### src/rtl/dvb_pls_dec_bit6_ctrl_pkg.sv
// Shared types and constants for the DVB PLS bit-6 decoder controller.
// Soft symbols are signed bytes; bit-6 metrics are signed 16-bit sums.
package dvb_pls_dec_bit6_ctrl_pkg;

  localparam int PLS_SYM_NUM  = 64;
  localparam int SYM_CNT_W    = 6;
  localparam int METRIC_W     = 8;
  localparam int METRIC_SUM_W = 16;
  localparam int WAIT_CYC     = 3;

  typedef logic signed [METRIC_W-1:0]     metric_t;
  typedef logic signed [METRIC_SUM_W-1:0] metric_sum_t;

  typedef enum logic [1:0] {
    ST_IDLE = 2'd0,
    ST_RUN  = 2'd1,
    ST_WAIT = 2'd2,
    ST_DONE = 2'd3
  } state_t;

  // Magnitude of a soft symbol, widened so that -128 stays representable.
  function automatic metric_sum_t metric_abs(input metric_t d);
    metric_sum_t w;
    w = metric_sum_t'(d);
    return w[METRIC_SUM_W-1] ? -w : w;
  endfunction

endpackage

### src/rtl/dvb_pls_dec_bit6_ctrl_dec.sv
// Bit-6 accumulator: sums symbol magnitudes into an add and a sub bucket and
// emits (sub - add) with a one-cycle strobe on the last symbol of the header.
module dvb_pls_dec_bit6_dec
  import dvb_pls_dec_bit6_ctrl_pkg::*;
(
  input  logic        clk,
  input  logic        reset,
  input  logic        clkena,
  input  logic        val,
  input  logic        sop,
  input  logic        eop,
  input  logic        add_n_sub,
  input  metric_t     dat,
  output logic        metric_val,
  output metric_sum_t metric
);

  metric_sum_t add_sum_r;
  metric_sum_t sub_sum_r;
  metric_sum_t metric_r;
  logic        metric_val_r;
  metric_sum_t mag_s;
  metric_sum_t add_nxt_s;
  metric_sum_t sub_nxt_s;

  // Next bucket values; sop restarts whichever bucket this symbol targets.
  always_comb begin
    mag_s     = metric_abs(dat);
    add_nxt_s = add_sum_r;
    sub_nxt_s = sub_sum_r;
    if (add_n_sub) begin
      add_nxt_s = (sop ? '0 : add_sum_r) + mag_s;
    end else begin
      sub_nxt_s = (sop ? '0 : sub_sum_r) + mag_s;
    end
  end

  // Accumulator and result registers.
  always_ff @(posedge clk or posedge reset) begin
    if (reset) begin
      add_sum_r    <= '0;
      sub_sum_r    <= '0;
      metric_r     <= '0;
      metric_val_r <= 1'b0;
    end else if (clkena) begin
      metric_val_r <= 1'b0;
      if (val) begin
        if (add_n_sub) begin
          add_sum_r <= add_nxt_s;
        end else begin
          sub_sum_r <= sub_nxt_s;
        end
        if (eop) begin
          metric_r     <= sub_nxt_s - add_nxt_s;
          metric_val_r <= 1'b1;
        end
      end
    end
  end

  assign metric_val = metric_val_r;
  assign metric     = metric_r;

endmodule

### src/rtl/dvb_pls_dec_bit6_ctrl.sv
// Frame controller for PLS bit-6 decoding: tracks the 64-symbol header,
// drives the accumulator with per-symbol add/sub steering, reports result or error.
module dvb_pls_dec_bit6_ctrl
  import dvb_pls_dec_bit6_ctrl_pkg::*;
(
  input  logic        iclk,
  input  logic        ireset_n,
  input  logic        iclkena,
  input  logic        isop,
  input  logic        ival,
  input  logic        ieop,
  input  metric_t     idat,
  output logic        ordy,
  output logic        oval,
  output logic        obit6,
  output metric_sum_t ometric,
  output logic        oerr
);

  localparam logic [SYM_CNT_W-1:0] SYM_LAST  = SYM_CNT_W'(PLS_SYM_NUM - 1);
  localparam logic [1:0]           WAIT_LAST = 2'(WAIT_CYC - 1);

  state_t                 state_r;
  state_t                 state_nxt;
  logic [SYM_CNT_W-1:0]   sym_cnt_r;
  logic [SYM_CNT_W-1:0]   sym_cnt_nxt;
  logic [1:0]             wait_cnt_r;
  logic [1:0]             wait_cnt_nxt;

  logic                   drv_val_s;
  logic                   drv_sop_s;
  logic                   drv_eop_s;
  logic [SYM_CNT_W-1:0]   drv_k_s;
  logic                   err_s;

  logic                   dec_val_r;
  logic                   dec_sop_r;
  logic                   dec_eop_r;
  logic                   dec_add_n_sub_r;
  metric_t                dec_dat_r;
  logic                   dec_metric_val_s;
  metric_sum_t            dec_metric_s;

  metric_sum_t            metric_lat_r;
  logic                   ordy_r;
  logic                   oval_r;
  logic                   oerr_r;
  logic                   obit6_r;
  metric_sum_t            ometric_r;

  // Next-state and decoder-drive decode; drv_k_s is the index of the accepted symbol.
  always_comb begin
    state_nxt    = state_r;
    sym_cnt_nxt  = sym_cnt_r;
    wait_cnt_nxt = wait_cnt_r;
    drv_val_s    = 1'b0;
    drv_eop_s    = 1'b0;
    drv_k_s      = sym_cnt_r;
    err_s        = 1'b0;
    case (state_r)
      ST_IDLE: begin
        if (ival && isop) begin
          state_nxt   = ST_RUN;
          sym_cnt_nxt = SYM_CNT_W'(1);
          drv_val_s   = 1'b1;
          drv_k_s     = '0;
        end else begin
          state_nxt   = ST_IDLE;
        end
      end
      ST_RUN: begin
        if (ival) begin
          if (isop) begin
            err_s       = 1'b1;
            sym_cnt_nxt = SYM_CNT_W'(1);
            drv_val_s   = 1'b1;
            drv_k_s     = '0;
          end else if (ieop) begin
            if (sym_cnt_r == SYM_LAST) begin
              state_nxt    = ST_WAIT;
              wait_cnt_nxt = 2'd0;
              drv_val_s    = 1'b1;
              drv_eop_s    = 1'b1;
            end else begin
              err_s       = 1'b1;
              state_nxt   = ST_IDLE;
              sym_cnt_nxt = '0;
            end
          end else if (sym_cnt_r == SYM_LAST) begin
            // Index 63 without eop: the count never wraps, the frame is dropped.
            err_s       = 1'b1;
            state_nxt   = ST_IDLE;
            sym_cnt_nxt = '0;
          end else begin
            sym_cnt_nxt = sym_cnt_r + SYM_CNT_W'(1);
            drv_val_s   = 1'b1;
          end
        end else begin
          state_nxt = ST_RUN;
        end
      end
      ST_WAIT: begin
        if (wait_cnt_r == WAIT_LAST) begin
          state_nxt = ST_DONE;
        end else begin
          wait_cnt_nxt = wait_cnt_r + 2'd1;
        end
      end
      ST_DONE: begin
        state_nxt   = ST_IDLE;
        sym_cnt_nxt = '0;
      end
      default: begin
        state_nxt   = ST_IDLE;
        sym_cnt_nxt = '0;
      end
    endcase
    drv_sop_s = drv_val_s && (drv_k_s <= SYM_CNT_W'(1));
  end

  // FSM state, counters and the registered decoder drive.
  always_ff @(posedge iclk or negedge ireset_n) begin
    if (!ireset_n) begin
      state_r         <= ST_IDLE;
      sym_cnt_r       <= '0;
      wait_cnt_r      <= 2'd0;
      dec_val_r       <= 1'b0;
      dec_sop_r       <= 1'b0;
      dec_eop_r       <= 1'b0;
      dec_add_n_sub_r <= 1'b0;
      dec_dat_r       <= '0;
    end else if (iclkena) begin
      state_r         <= state_nxt;
      sym_cnt_r       <= sym_cnt_nxt;
      wait_cnt_r      <= wait_cnt_nxt;
      dec_val_r       <= drv_val_s;
      dec_sop_r       <= drv_sop_s;
      dec_eop_r       <= drv_eop_s;
      dec_add_n_sub_r <= ~drv_k_s[0];
      dec_dat_r       <= idat;
    end
  end

  // Output registers; the metric is latched on the decoder strobe and published from DONE.
  always_ff @(posedge iclk or negedge ireset_n) begin
    if (!ireset_n) begin
      metric_lat_r <= '0;
      ordy_r       <= 1'b1;
      oval_r       <= 1'b0;
      oerr_r       <= 1'b0;
      obit6_r      <= 1'b0;
      ometric_r    <= '0;
    end else if (iclkena) begin
      ordy_r <= (state_nxt == ST_IDLE) || (state_nxt == ST_RUN);
      oerr_r <= err_s;
      oval_r <= (state_r == ST_DONE);
      if (dec_metric_val_s) begin
        metric_lat_r <= dec_metric_s;
      end
      if (state_r == ST_DONE) begin
        ometric_r <= metric_lat_r;
        obit6_r   <= !metric_lat_r[METRIC_SUM_W-1] && (metric_lat_r != '0);
      end
    end
  end

  dvb_pls_dec_bit6_dec u_dec (
    .clk        (iclk),
    .reset      (~ireset_n),
    .clkena     (iclkena),
    .val        (dec_val_r),
    .sop        (dec_sop_r),
    .eop        (dec_eop_r),
    .add_n_sub  (dec_add_n_sub_r),
    .dat        (dec_dat_r),
    .metric_val (dec_metric_val_s),
    .metric     (dec_metric_s)
  );

  assign ordy    = ordy_r;
  assign oval    = oval_r;
  assign oerr    = oerr_r;
  assign obit6   = obit6_r;
  assign ometric = ometric_r;

endmodule
### config.mk
export PLATFORM = ihp-sg13g2
export DESIGN_NAME = dvb_pls_dec_bit6_ctrl
export DESIGN_NICKNAME = d
export VERILOG_FILES = /design/src/rtl/dvb_pls_dec_bit6_ctrl_pkg.sv /design/src/rtl/dvb_pls_dec_bit6_ctrl_dec.sv /design/src/rtl/dvb_pls_dec_bit6_ctrl.sv
export SDC_FILE = /design/constraint.sdc
export NUM_CORES = 1
export LEC_CHECK = 0
export ABC_AREA = 1
export BUFFER_PORTS_ARGS = -buffer_cell sg13g2_buf_2
export CAP_MARGIN = 10
export CORE_ASPECT_RATIO = 0.7
export CORE_MARGIN = 20
export CORE_UTILIZATION = 45
export DETAILED_ROUTE_END_ITERATION = 12
export GPL_ROUTABILITY_DRIVEN = 0
export PLACE_DENSITY = 0.68
export SLEW_MARGIN = 20
export SYNTH_ARGS = -nofsm -noshare
export SYNTH_HDL_FRONTEND = slang
export SYNTH_HIERARCHICAL = 1
export SYNTH_SLANG_ARGS = --single-unit
### constraint.sdc
create_clock -name iclk -period 5.15 [get_ports iclk]
set_input_delay 0.515 -clock iclk [delete_from_list [all_inputs] [get_ports iclk]]
set_output_delay 0.515 -clock iclk [all_outputs]
set_load 0.05 [all_outputs]
==> results of run 1 <==
==> kinds of logic after synthesis <==
family / Yosys count
and+or+nand+nor: 412
xor gates and xnor gates: 38
DFF: 107
AOI/OAI and AO/OA: 142
buffers and inverters: 131
muxes: 13
==> metrics by stage <==
stage	utilization, %	area (um2)
2_1_floorplan	-	11500
4_1_cts	51.8	12700
5_1_grt	51.8	12700
3_5_place_dp	48.6	11900
6_report	51.8	12700
3_3_place_gp	48.6	11900
==> cells in the mapped netlist, drive strengths merged <==
cell type,n
a22oi,3
mux2,13
xor2,13
nor4,2
nand4,5
or2,3
a21o,3
nand2,169
a21oi,99
o21ai,37
nor2b,12
inv,106
nand3b,3
nor3,16
dfrbpq,107
nand3,63
buf,25
nor2,111
nand2b,27
and2,1
xnor2,25
==> routing by layer <==
metal	vias up	wire length, um
Metal1	2931	-
Metal2	2407	9280
Metal3	57	9940
Metal4	0	425
Metal5	-	0
==> sequential cells by signal, indices dropped and copies added, names as in the netlist <==
| name | cells |
|---|---|
| u_dec/metric_val | 1 |
| dec_sop_r | 1 |
| dec_dat_r | 8 |
| state_r | 2 |
| ometric | 16 |
| dec_eop_r | 1 |
| u_dec/sub_sum_r | 16 |
| u_dec/add_sum_r | 16 |
| u_dec/metric | 16 |
| dec_val_r | 1 |
| obit6 | 1 |
| metric_lat_r | 16 |
| ordy | 1 |
| wait_cnt_r | 2 |
| oval | 1 |
| sym_cnt_r | 6 |
| oerr | 1 |
| dec_add_n_sub_r | 1 |
==> area by class of cell <==
type	count	area [um2]	area share, %
Clock inverter	5	27.2	0.214
Clock buffer	17	749	5.90
Sequential cell	107	5240	41.2
Multi-Input combinational cell	605	5470	43.0
Inverter	106	590	4.64
Timing Repair Buffer	79	633	4.98
==> tightest hold or removal path: stages, from the launching register on <==
cell and delay (ns):
dfrbpq_1 0.17, nand2_1 0.04, o21ai_1 0.04
==> where the power goes <==
group          internal [mW]  total, mW  switching, mW
clock                  0.468      0.708          0.240
combinational          0.398       1.02          0.617
sequential              1.29       1.36         0.0667
total                   2.16       3.08          0.923
==> worst paths after layout <==
kind | from | to
max | dec_sop_r | u_dec/metric[15]
max in group asynchronous | ireset_n | u_dec/sub_sum_r[11]
min | obit6 | obit6
max reg2reg | dec_sop_r | u_dec/metric[15]
min reg2reg | obit6 | obit6
min in group asynchronous | ireset_n | metric_lat_r[14]
==> metrics.md, run 1 <==
| Metric | Value |
|---|---|
| Max Cap Violations | 0 |
| Post-detail-place hpwl | 15.5 mm |
| Most common cell after layout, fill and taps aside | nand2_1 |
| CP dominant cell by count | nand3_1 |
| Worst Path Required | 5.33 ns |
| Register-to-Register Path Depth | 29 |
| CP endpoint kind | register |
| Antenna Nets Post-Route | 0 |
| PostCTS Resize Cnt | 0 |
| Antenna violations before repair | 0 |
| Fillers | 1436 |
| Wirelength, routed | 19.6 mm |
| Initial DRT Pass Iterations | 4 |
| Tap cell count | 0 |
| Metal2 Usage GRT | 14.7% |
| Tot GR Track Use | 6.73% |
| Metal3 Usage GRT | 12.4% |
| Post-CTS Setup Bufs | 0 |
| Worst setup SP type | register |
| Hold path cells | 2 |
| Failing checks | max-fanout violations |
| Simple-Gate Fraction of Synth Area | 29.1% |
| Post-Synthesis Cells | around 840 |
| Commonest non-fill, non-tap cells in the layout | 153 x nand2_1, 107 x dfrbpq_1, 106 x inv_1, 106 x nor2_1, 96 x a21oi_1 |
| I/O Buffers | 33 |
| Post-synth top area share | 45.5% |
| Diodes inserted | 0 |
| Pwr Total | 3.08 mW |
| DIE AREA | a little over 40000 um2 |
| Slowest cell on the critical path | dfrbpq_1 |
| Yosys cell types | 32 |
| R2R setup slack | 2.14 ns |
| Arrival time worst endpoint | 3.19 ns |
| Largest family of logic cells by synthesized area | simple AND/OR/NAND/NOR gates |
| Die W | 231 um |
| Relative slew slack | 81.0% |
| Fin worst setup slack | 2.14 ns |
| Max IR drop VDD | 6570 uV |
| Mux contribution to synthesized area | 2.05% |
| Period utilization | approximately three fifths |
| NumNets Final | 930 |
| Cell Pwr Density | 243 nW/um2 |
| Unrepaired setup endpoints after global routing | no |
| Yosys reg bits | 107 |
| Cell count after placement | 897 |
| Die Y | 174 um |
| DRC errors left | 0 |
| Detailed-route vias per instance | 5.87 |
| Clk slew on worst S/H paths | 0.03 ns |
| DRT iter0 DRCs | 218 |
| Final setup TNS | 0 ns |
| Max clock buf depth | 2 |
| Inserted Clock Buffers | 17 |
| Worst hold path type | register to register |
| Max-fanout violation count | 1 |
| Most used routing layer in global routing | Metal2 |
| Ranking of synthesized cells by area | dfrbpq_1 45%, nand2_1 9.6%, a21oi_1 7.6% |
| H-tree levels | 4 |
| Pleak | 802 nW |
| Worst slew pin tran | 0.475 ns |
| Insertion delay to the later sink of the worst-skew pair | ~0.3 ns |
| CP Buf/Inv Count | 4 |
| Final Critical Period | 3.01 ns |
| Final Hold Fails | 0 |
| Initial Util | between 40% and 50% |
| Area Growth Syn to Fin | 10.2% |
| Kind of cell adding the most delay to the critical path | simple AND/OR/NAND/NOR gates |
| Worst path depth | 29 |
| Worst Skew | 0.00868 ns |
| Num rows | 34 |
| I/O pins | 34 |
| Num Clock Sinks | 107 |
| Syn Std Cell Area | 11500 um2 |
| Critical Path Fanout Max | 5 |
| Global-route wire length before repair | approximately 33 mm |
| Share of cells above drive strength 1 | a little under a tenth |
| Yosys warning total | 4 |
| GRT overflow | 0 |
| GRT Metal4 Usage | 0% |
| Syn nets | 857 |
| Kind of critical path | register to register |
| Setup-failing EPs final | 0 |
| Fmax achieved | 333 MHz |
| Non-filler instance count after layout | 919 |
| DR WL/cell | about 21 um |
| CTS tree | done |
| Core Area | 24600 um2 |
| CTS Hold Bufs | 0 |
| Result of the run | complete, but fails checks |
| Via Count | between 5k and 6k |
| Max-slew violations | 0 |
| Seq/Total Area, Yosys | between 40% and 50% |
| CP max stage delay | 0.22 ns |
| Vias in the first global route | between 5k and 6k |
| Compound-Gate Fraction of Synth Area | 11.5% |
| Leading area contributor after synthesis | dfrbpq_1 |
| Post-place setup slack | between 2 and 2.5 ns |
| Syn avg cell area | 13.7 um2 |
| Worst hold slack | 0.290 ns |
| XOR/XNOR share of the synthesized area | roughly 4.8% |
| Root Driver | buf_8 |
| Largest net degree at the start of global routing | 17 |
(Power assumes the default switching activity.)
==> run 2: changes to the inputs <==
==> constraint.sdc (replaced) <==
create_clock -name iclk -period 3.01 [get_ports iclk]
set_input_delay 0.301 -clock iclk [delete_from_list [all_inputs] [get_ports iclk]]
set_output_delay 0.301 -clock iclk [all_outputs]
set_load 0.05 [all_outputs]
==> run 2 against run 1 <==
The flow still finishes with violations (max-fanout violations). Clock-buffer cell count did not move. Routed wire length up 0.54%. Fmax is 4.7% higher. Clock skew is 0.0082 ns higher. Cell area up 2.8%. Non-clock buffer count rose by 34.
==> metrics.md, run 2 (synthesized netlist as in run 1, its figures left out) <==
| Metric | Value |
|---|---|
| Num Clock Sinks | 107 |
| Period utilization | 95.4% |
| Wirelength, routed | 19.7 mm |
| Clock power share | about 22% |
| CP endpoint kind | register |
| Commonest non-fill, non-tap cells in the layout | 143 x nand2_1, 106 x inv_1, 104 x dfrbpq_1 |
| Share of cells above drive strength 1 | 11.6% |
| Worst slew pin tran | 0.402 ns |
| Detailed-route vias per instance | 5.72 |
| Sw power | 1.65 mW |
| GRT overflow | 0 |
| CP startpoint | dec_dat_r[0] |
| Result of the run | complete, but fails checks |
| Initial DRT Pass Iterations | 4 |
| Area Growth Syn to Fin | 13.2% |
| Diodes inserted | 0 |
| Die W | 231 um |
| Metal3 Usage GRT | 12.3% |
| Int Power | 3.75 mW |
| Critical Path Fanout Max | 5 |
| Global-route wire length before repair | 31.6 mm |
| Most used routing layer in global routing | Metal2 |
| Initial Util | 47.0% |
| Failing checks | max-fanout violations |
| Setup-failing EPs final | 0 |
| I/O Buffers | 33 |
| DRT iter0 DRCs | a little under 200 |
| Worst Skew | 0.0169 ns |
| Fmax achieved | 348 MHz |
| CP max stage delay | 0.20 ns |
| Max Cap Violations | 0 |
| Comb power frac | 34.4% |
| Die Y | approximately 170 um |
| Max clock buf depth | 2 |
| Antenna Nets Post-Route | 0 |
| Root Driver | buf_8 |
| H-tree levels | 4 |
| Clk slew on worst S/H paths | 0.03 ns |
| Metal3 WL | between 9 and 10 mm |
| Max-slew violations | 0 |
| Post-detail-place hpwl | 15.2 mm |
| Kind of critical path | register to register |
| Via Count | approximately 5.5k |
| NumNets Final | 964 |
| Flop pwr share | 43.2% |
| Tot GR Track Use | 6.50% |
| Worst hold path type | primary input to register |
| I/O pins | 34 |
| Max-fanout violation count | 1 |
| Inserted Clock Buffers | 17 |
| DRC errors left | 0 |
| Final Hold Fails | 0 |
| Metal2 Usage GRT | between 10% and 20% |
| Num rows | 34 |
| CTS tree | done |
| Insertion delay to the later sink of the worst-skew pair | 0.31 ns |
| Core Area | 24600 um2 |
| Hold path start | idat[2] |
| Arrival time worst endpoint | 3.05 ns |
| Largest net degree at the start of global routing | 17 |
| Antenna violations before repair | 0 |
| CP dominant cell by count | nand2_2 |
| DIE AREA | 40200 um2 |
| Worst Path Required | 3.19 ns |
| Wire length on Metal4 | 284 um |
| Pwr Total | 5.40 mW |
| Cell Pwr Density | 413 nW/um2 |
| Length of routed wiring on Metal2 | approximately 9.5 mm |
| Slowest cell on the critical path | dfrbpq_2 |
| Post-DP Area | about 12000 um2 |
| GRT Metal4 Usage | 0% |
| Design Area, Final | 13100 um2 |
| Unrepaired setup endpoints after global routing | yes |
| Relative slew slack | 84.0% |
| Worst setup SP type | register |
| Final Critical Period | 2.87 ns |
| DR WL/cell | 20.7 um |
| Worst r2r src | dec_dat_r[0] |
| Most common cell after layout, fill and taps aside | nand2_1 |
| Tap cell count | 0 |
| Fillers | roughly 1.4k |
| Pleak | 784 nW |
| Sw Ratio | 30.6% |
| Max IR drop VDD | 31700 uV |
| Vias in the first global route | about 5.5k |
-- run 2: cell types whose count changed in the layout (fill, tap and decap cells not counted), moves of 3 or more --
cell,previous run,this run
buf_1,46,75
nand2_1,153,143
nand2_2,16,26
nor2_1,106,100
nor2_2,5,11
buf_2,33,37
dfrbpq_1,107,104
dfrbpq_2,0,3
-- run 2: power groups by stage --
stage / registers, mW / logic, mW / clock network (mW)
final: 2.33 / 1.86 / 1.21
after global routing: 2.35 / 2.07 / 1.28
after CTS: 2.33 / 1.75 / 1.24
after detailed placement: 2.35 / 1.74 / 0
after floorplan: 2.33 / 1.38 / 0
after global placement: 2.34 / 1.73 / 0
-- run 2: final cells by class --
type	count	area, um2	share of cell area, %
sequential	107	5250	40.2
clock inverter	5	27.2	0.208
clock buffer	17	749	5.74
multi-input combinational	605	5540	42.4
timing repair buffer	113	904	6.92
inverter	106	590	4.52
-- run 2: routing by layer --
metal	vias up	share of wire, %
Metal5	-	0.13
Metal2	2401	48
Metal3	53	50
Metal1	2997	-
Metal4	4	1.4
-- run 2: path summary, 6_finish.rpt --
check                                     end  slack (ns)  cells past startpoint
max                          u_dec/metric[15]        0.14                     29
max reg2reg                  u_dec/metric[15]        0.14                     29
min in group asynchronous        dec_dat_r[3]        0.26                      1
max in group asynchronous  u_dec/sub_sum_r[2]        1.77                      6
min                              dec_dat_r[2]        0.19                      2
min reg2reg                       ometric[15]        0.29                      2
-- run 2: per-stage QoR --
stage          setup WS, ns  utilization [%]  hold slack, ns  TNS, ns  cells
5_1_grt              -0.136             53.2           0.137   -0.291    953
3_3_place_gp          0.173             48.7           0.279        0    901
6_report              0.138             53.2           0.186        0    953
4_1_cts              0.0615             51.9           0.164        0    923
3_5_place_dp         0.0959             48.7           0.283        0    901
2_1_floorplan         0.528                -           0.269        0    843
-- run 2: timing repair --
item                                    CTS  global route
setup buffers                             0            30
endpoints found under the setup margin    0             4
hold buffers                              0             0
resized for setup                         0            22
-- run 2: critical path, delay by kind of cell, from the launching register on --
family,cells,cell delay (ns)
buf+inv,4,0.37
flops,1,0.20
xor+xnor,2,0.33
simple gates,22,1.79
compound gates,1,0.08
==> run 3: changes to the inputs <==
--- a/config.mk
+++ b/config.mk
@@ -8,7 +8,7 @@
 export ABC_AREA = 1
 export BUFFER_PORTS_ARGS = -buffer_cell sg13g2_buf_2
 export CAP_MARGIN = 10
-export CORE_ASPECT_RATIO = 0.7
+export CORE_ASPECT_RATIO = 1.25
 export CORE_MARGIN = 20
 export CORE_UTILIZATION = 45
 export DETAILED_ROUTE_END_ITERATION = 12
==> run 3 against run 2 <==
The flow still finishes with violations (max-fanout violations). Combinational power about the same. Die area decreased by 0.31%. Flip-flop and latch count unchanged. Critical path depth increased by 1. Core utilization decreased by 0.82 points. Clock-buffer cell count unchanged. Sequential power about the same. Register-to-register slack improved by 0.14 ns. Final cell count decreased by 0.94%. Power decreased by 0.63%. Global-route usage decreased by 0.080 points. Via count decreased by 0.24%. Critical path type unchanged. Largest power group unchanged.
==> metrics.md, run 3 (synthesized netlist as in run 1, its figures left out) <==
| Metric | Value |
|---|---|
| Result of the run | complete, but fails checks |
| Failing checks | max-fanout violations |
| Hold path start | idat[4] |
| CP startpoint | dec_dat_r[7] |
| Pleak | 797 nW |
| Insertion delay to the later sink of the worst-skew pair | 0.30 ns |
| Max Cap Violations | 0 |
| Fmax achieved | 366 MHz |
| Diodes inserted | 0 |
| Wire length on Metal4 | ~440 um |
| DIE AREA | 40100 um2 |
| CTS tree | done |
| Max clock buf depth | 2 |
| Root Driver | buf_8 |
| Fillers | 1466 |
| Final Critical Period | 2.74 ns |
| CTS Hold Bufs | 0 |
| Antenna Nets Post-Route | 0 |
| Worst slew pin tran | 0.456 ns |
| Post-detail-place hpwl | 14.4 mm |
| Tot GR Track Use | under 10% |
| Kind of cell adding the most delay to the critical path | simple AND/OR/NAND/NOR gates |
| Post-place setup slack | 0.190 ns |
| Worst Path Required | 3.19 ns |
| GRT overflow | 0 |
| Register-to-Register Path Depth | 30 |
| Share of cells above drive strength 1 | 11.7% |
| Initial Util | 46.5% |
| Metal3 WL | 8.04 mm |
| Worst path depth | 30 |
| Vias in the first global route | 5239 |
| Initial DRT Pass Iterations | 4 |
| Wirelength, routed | roughly 19 mm |
| Area Growth Syn to Fin | 12.6% |
| Tap cell count | 0 |
| Fin worst setup slack | 0.275 ns |
| Hold path cells | 2 |
| H-tree levels | 4 |
| Core Area | 24800 um2 |
| CP Buf/Inv Count | 2 |
| I/O pins | 34 |
| Worst setup SP type | register |
| Register area | 5250 um2 |
| Setup-failing EPs final | 0 |
| Largest net degree at the start of global routing | 17 |
| Max-slew violations | 0 |
| Relative slew slack | between 80% and 90% |
| Critical Path Fanout Max | 7 |
| Most common cell after layout, fill and taps aside | nand2_1 |
| Cell Pwr Density | 413 nW/um2 |
| Antenna violations before repair | 0 |
| Die W | 183 um |
| Max IR drop VDD | 5460 uV |
| Worst hold path type | primary input to register |
| DR WL/cell | 20.0 um |
| Via Count | 5442 |
| Length of routed wiring on Metal2 | approximately 10 mm |
| Global-route wire length before repair | 30.4 mm |
| Inserted Clock Buffers | 17 |
| CP endpoint kind | register |
| CP max stage delay | 0.21 ns |
| NumNets Final | 955 |
| Kind of critical path | register to register |
| Final Hold Fails | 0 |
| Period utilization | 90.9% |
| Worst Skew | 0.00437 ns |
| Slowest cell on the critical path | dfrbpq_2 |
| Worst r2r src | dec_dat_r[7] |
| I/O Buffers | 33 |
| CP dominant cell by count | nand2_1 |
| Multi-input gate area | around 5500 um2 |
| Clk slew on worst S/H paths | 0.03 ns |
| DRC errors left | 0 |
| Arrival time worst endpoint | about 2.9 ns |
| Die Y | 219 um |
| Design Area, Final | 13000 um2 |
| Num Clock Sinks | roughly 110 |
| DRT iter0 DRCs | around 230 |
| Max-fanout violation count | 1 |
| Num rows | 46 |
| Detailed-route vias per instance | 5.76 |
| Commonest non-fill, non-tap cells in the layout | 143 x nand2_1, 106 x inv_1, 103 x dfrbpq_1 |
| Post-DP Area | 11900 um2 |
-- run 3: cell count changes in the layout (fill, tap and decap cells not counted), sizes merged --
cell and change:
buf -9
-- run 3: per-stage QoR --
| stage | total power, mW | util [%] | hold WS (ns) | setup TNS, ns | cells |
|---|---|---|---|---|---|
| 6_report | 5.36 | 52.4 | 0.189 | 0 | 944 |
| 5_1_grt | 5.69 | 52.4 | 0.160 | -0.104 | 944 |
| 4_1_cts | 5.28 | 51.3 | 0.170 | 0 | 921 |
| 3_5_place_dp | 4.05 | 48.2 | 0.288 | 0 | 899 |
| 3_3_place_gp | 4.04 | 48.2 | 0.280 | 0 | 899 |
| 2_1_floorplan | 3.71 | - | 0.269 | 0 | 843 |
-- run 3: path summary, 6_finish.rpt --
check,endpoint,slack [ns]
setup / recovery,u_dec/metric[14],0.27
hold / removal,dec_dat_r[4],0.19
setup reg to reg,u_dec/metric[14],0.27
hold reg to reg,obit6,0.29
max in group asynchronous,u_dec/sub_sum_r[14],1.78
min in group asynchronous,dec_dat_r[7],0.26
-- run 3: report_power, final --
group          switching (mW)  internal [mW]
Combinational            1.09          0.741
Sequential              0.118           2.21
Clock                   0.405          0.800
Total                    1.61           3.75
-- run 3: timing repair --
action,in CTS,in global routing
setup buffers,0,23
resized for setup,0,24
endpoints found under the setup margin,0,4
-- run 3: cell type report --
type / instances / share of cell area, %
multi-input cells: 605 / 42.7
flip-flops and latches: 107 / 40.4
repair buffers: 104 / 6.30
clock buffers: 17 / 5.77
clock inverters: 5 / 0.210
inverters: 106 / 4.54
-- run 3: metal layers --
metal	global-route usage, %	part of all wire (%)	up-vias
Metal1	-	-	2982
Metal2	16.4	55	2378
Metal3	9.98	43	82
Metal4	0	2.3	0
Metal5	0	0	-
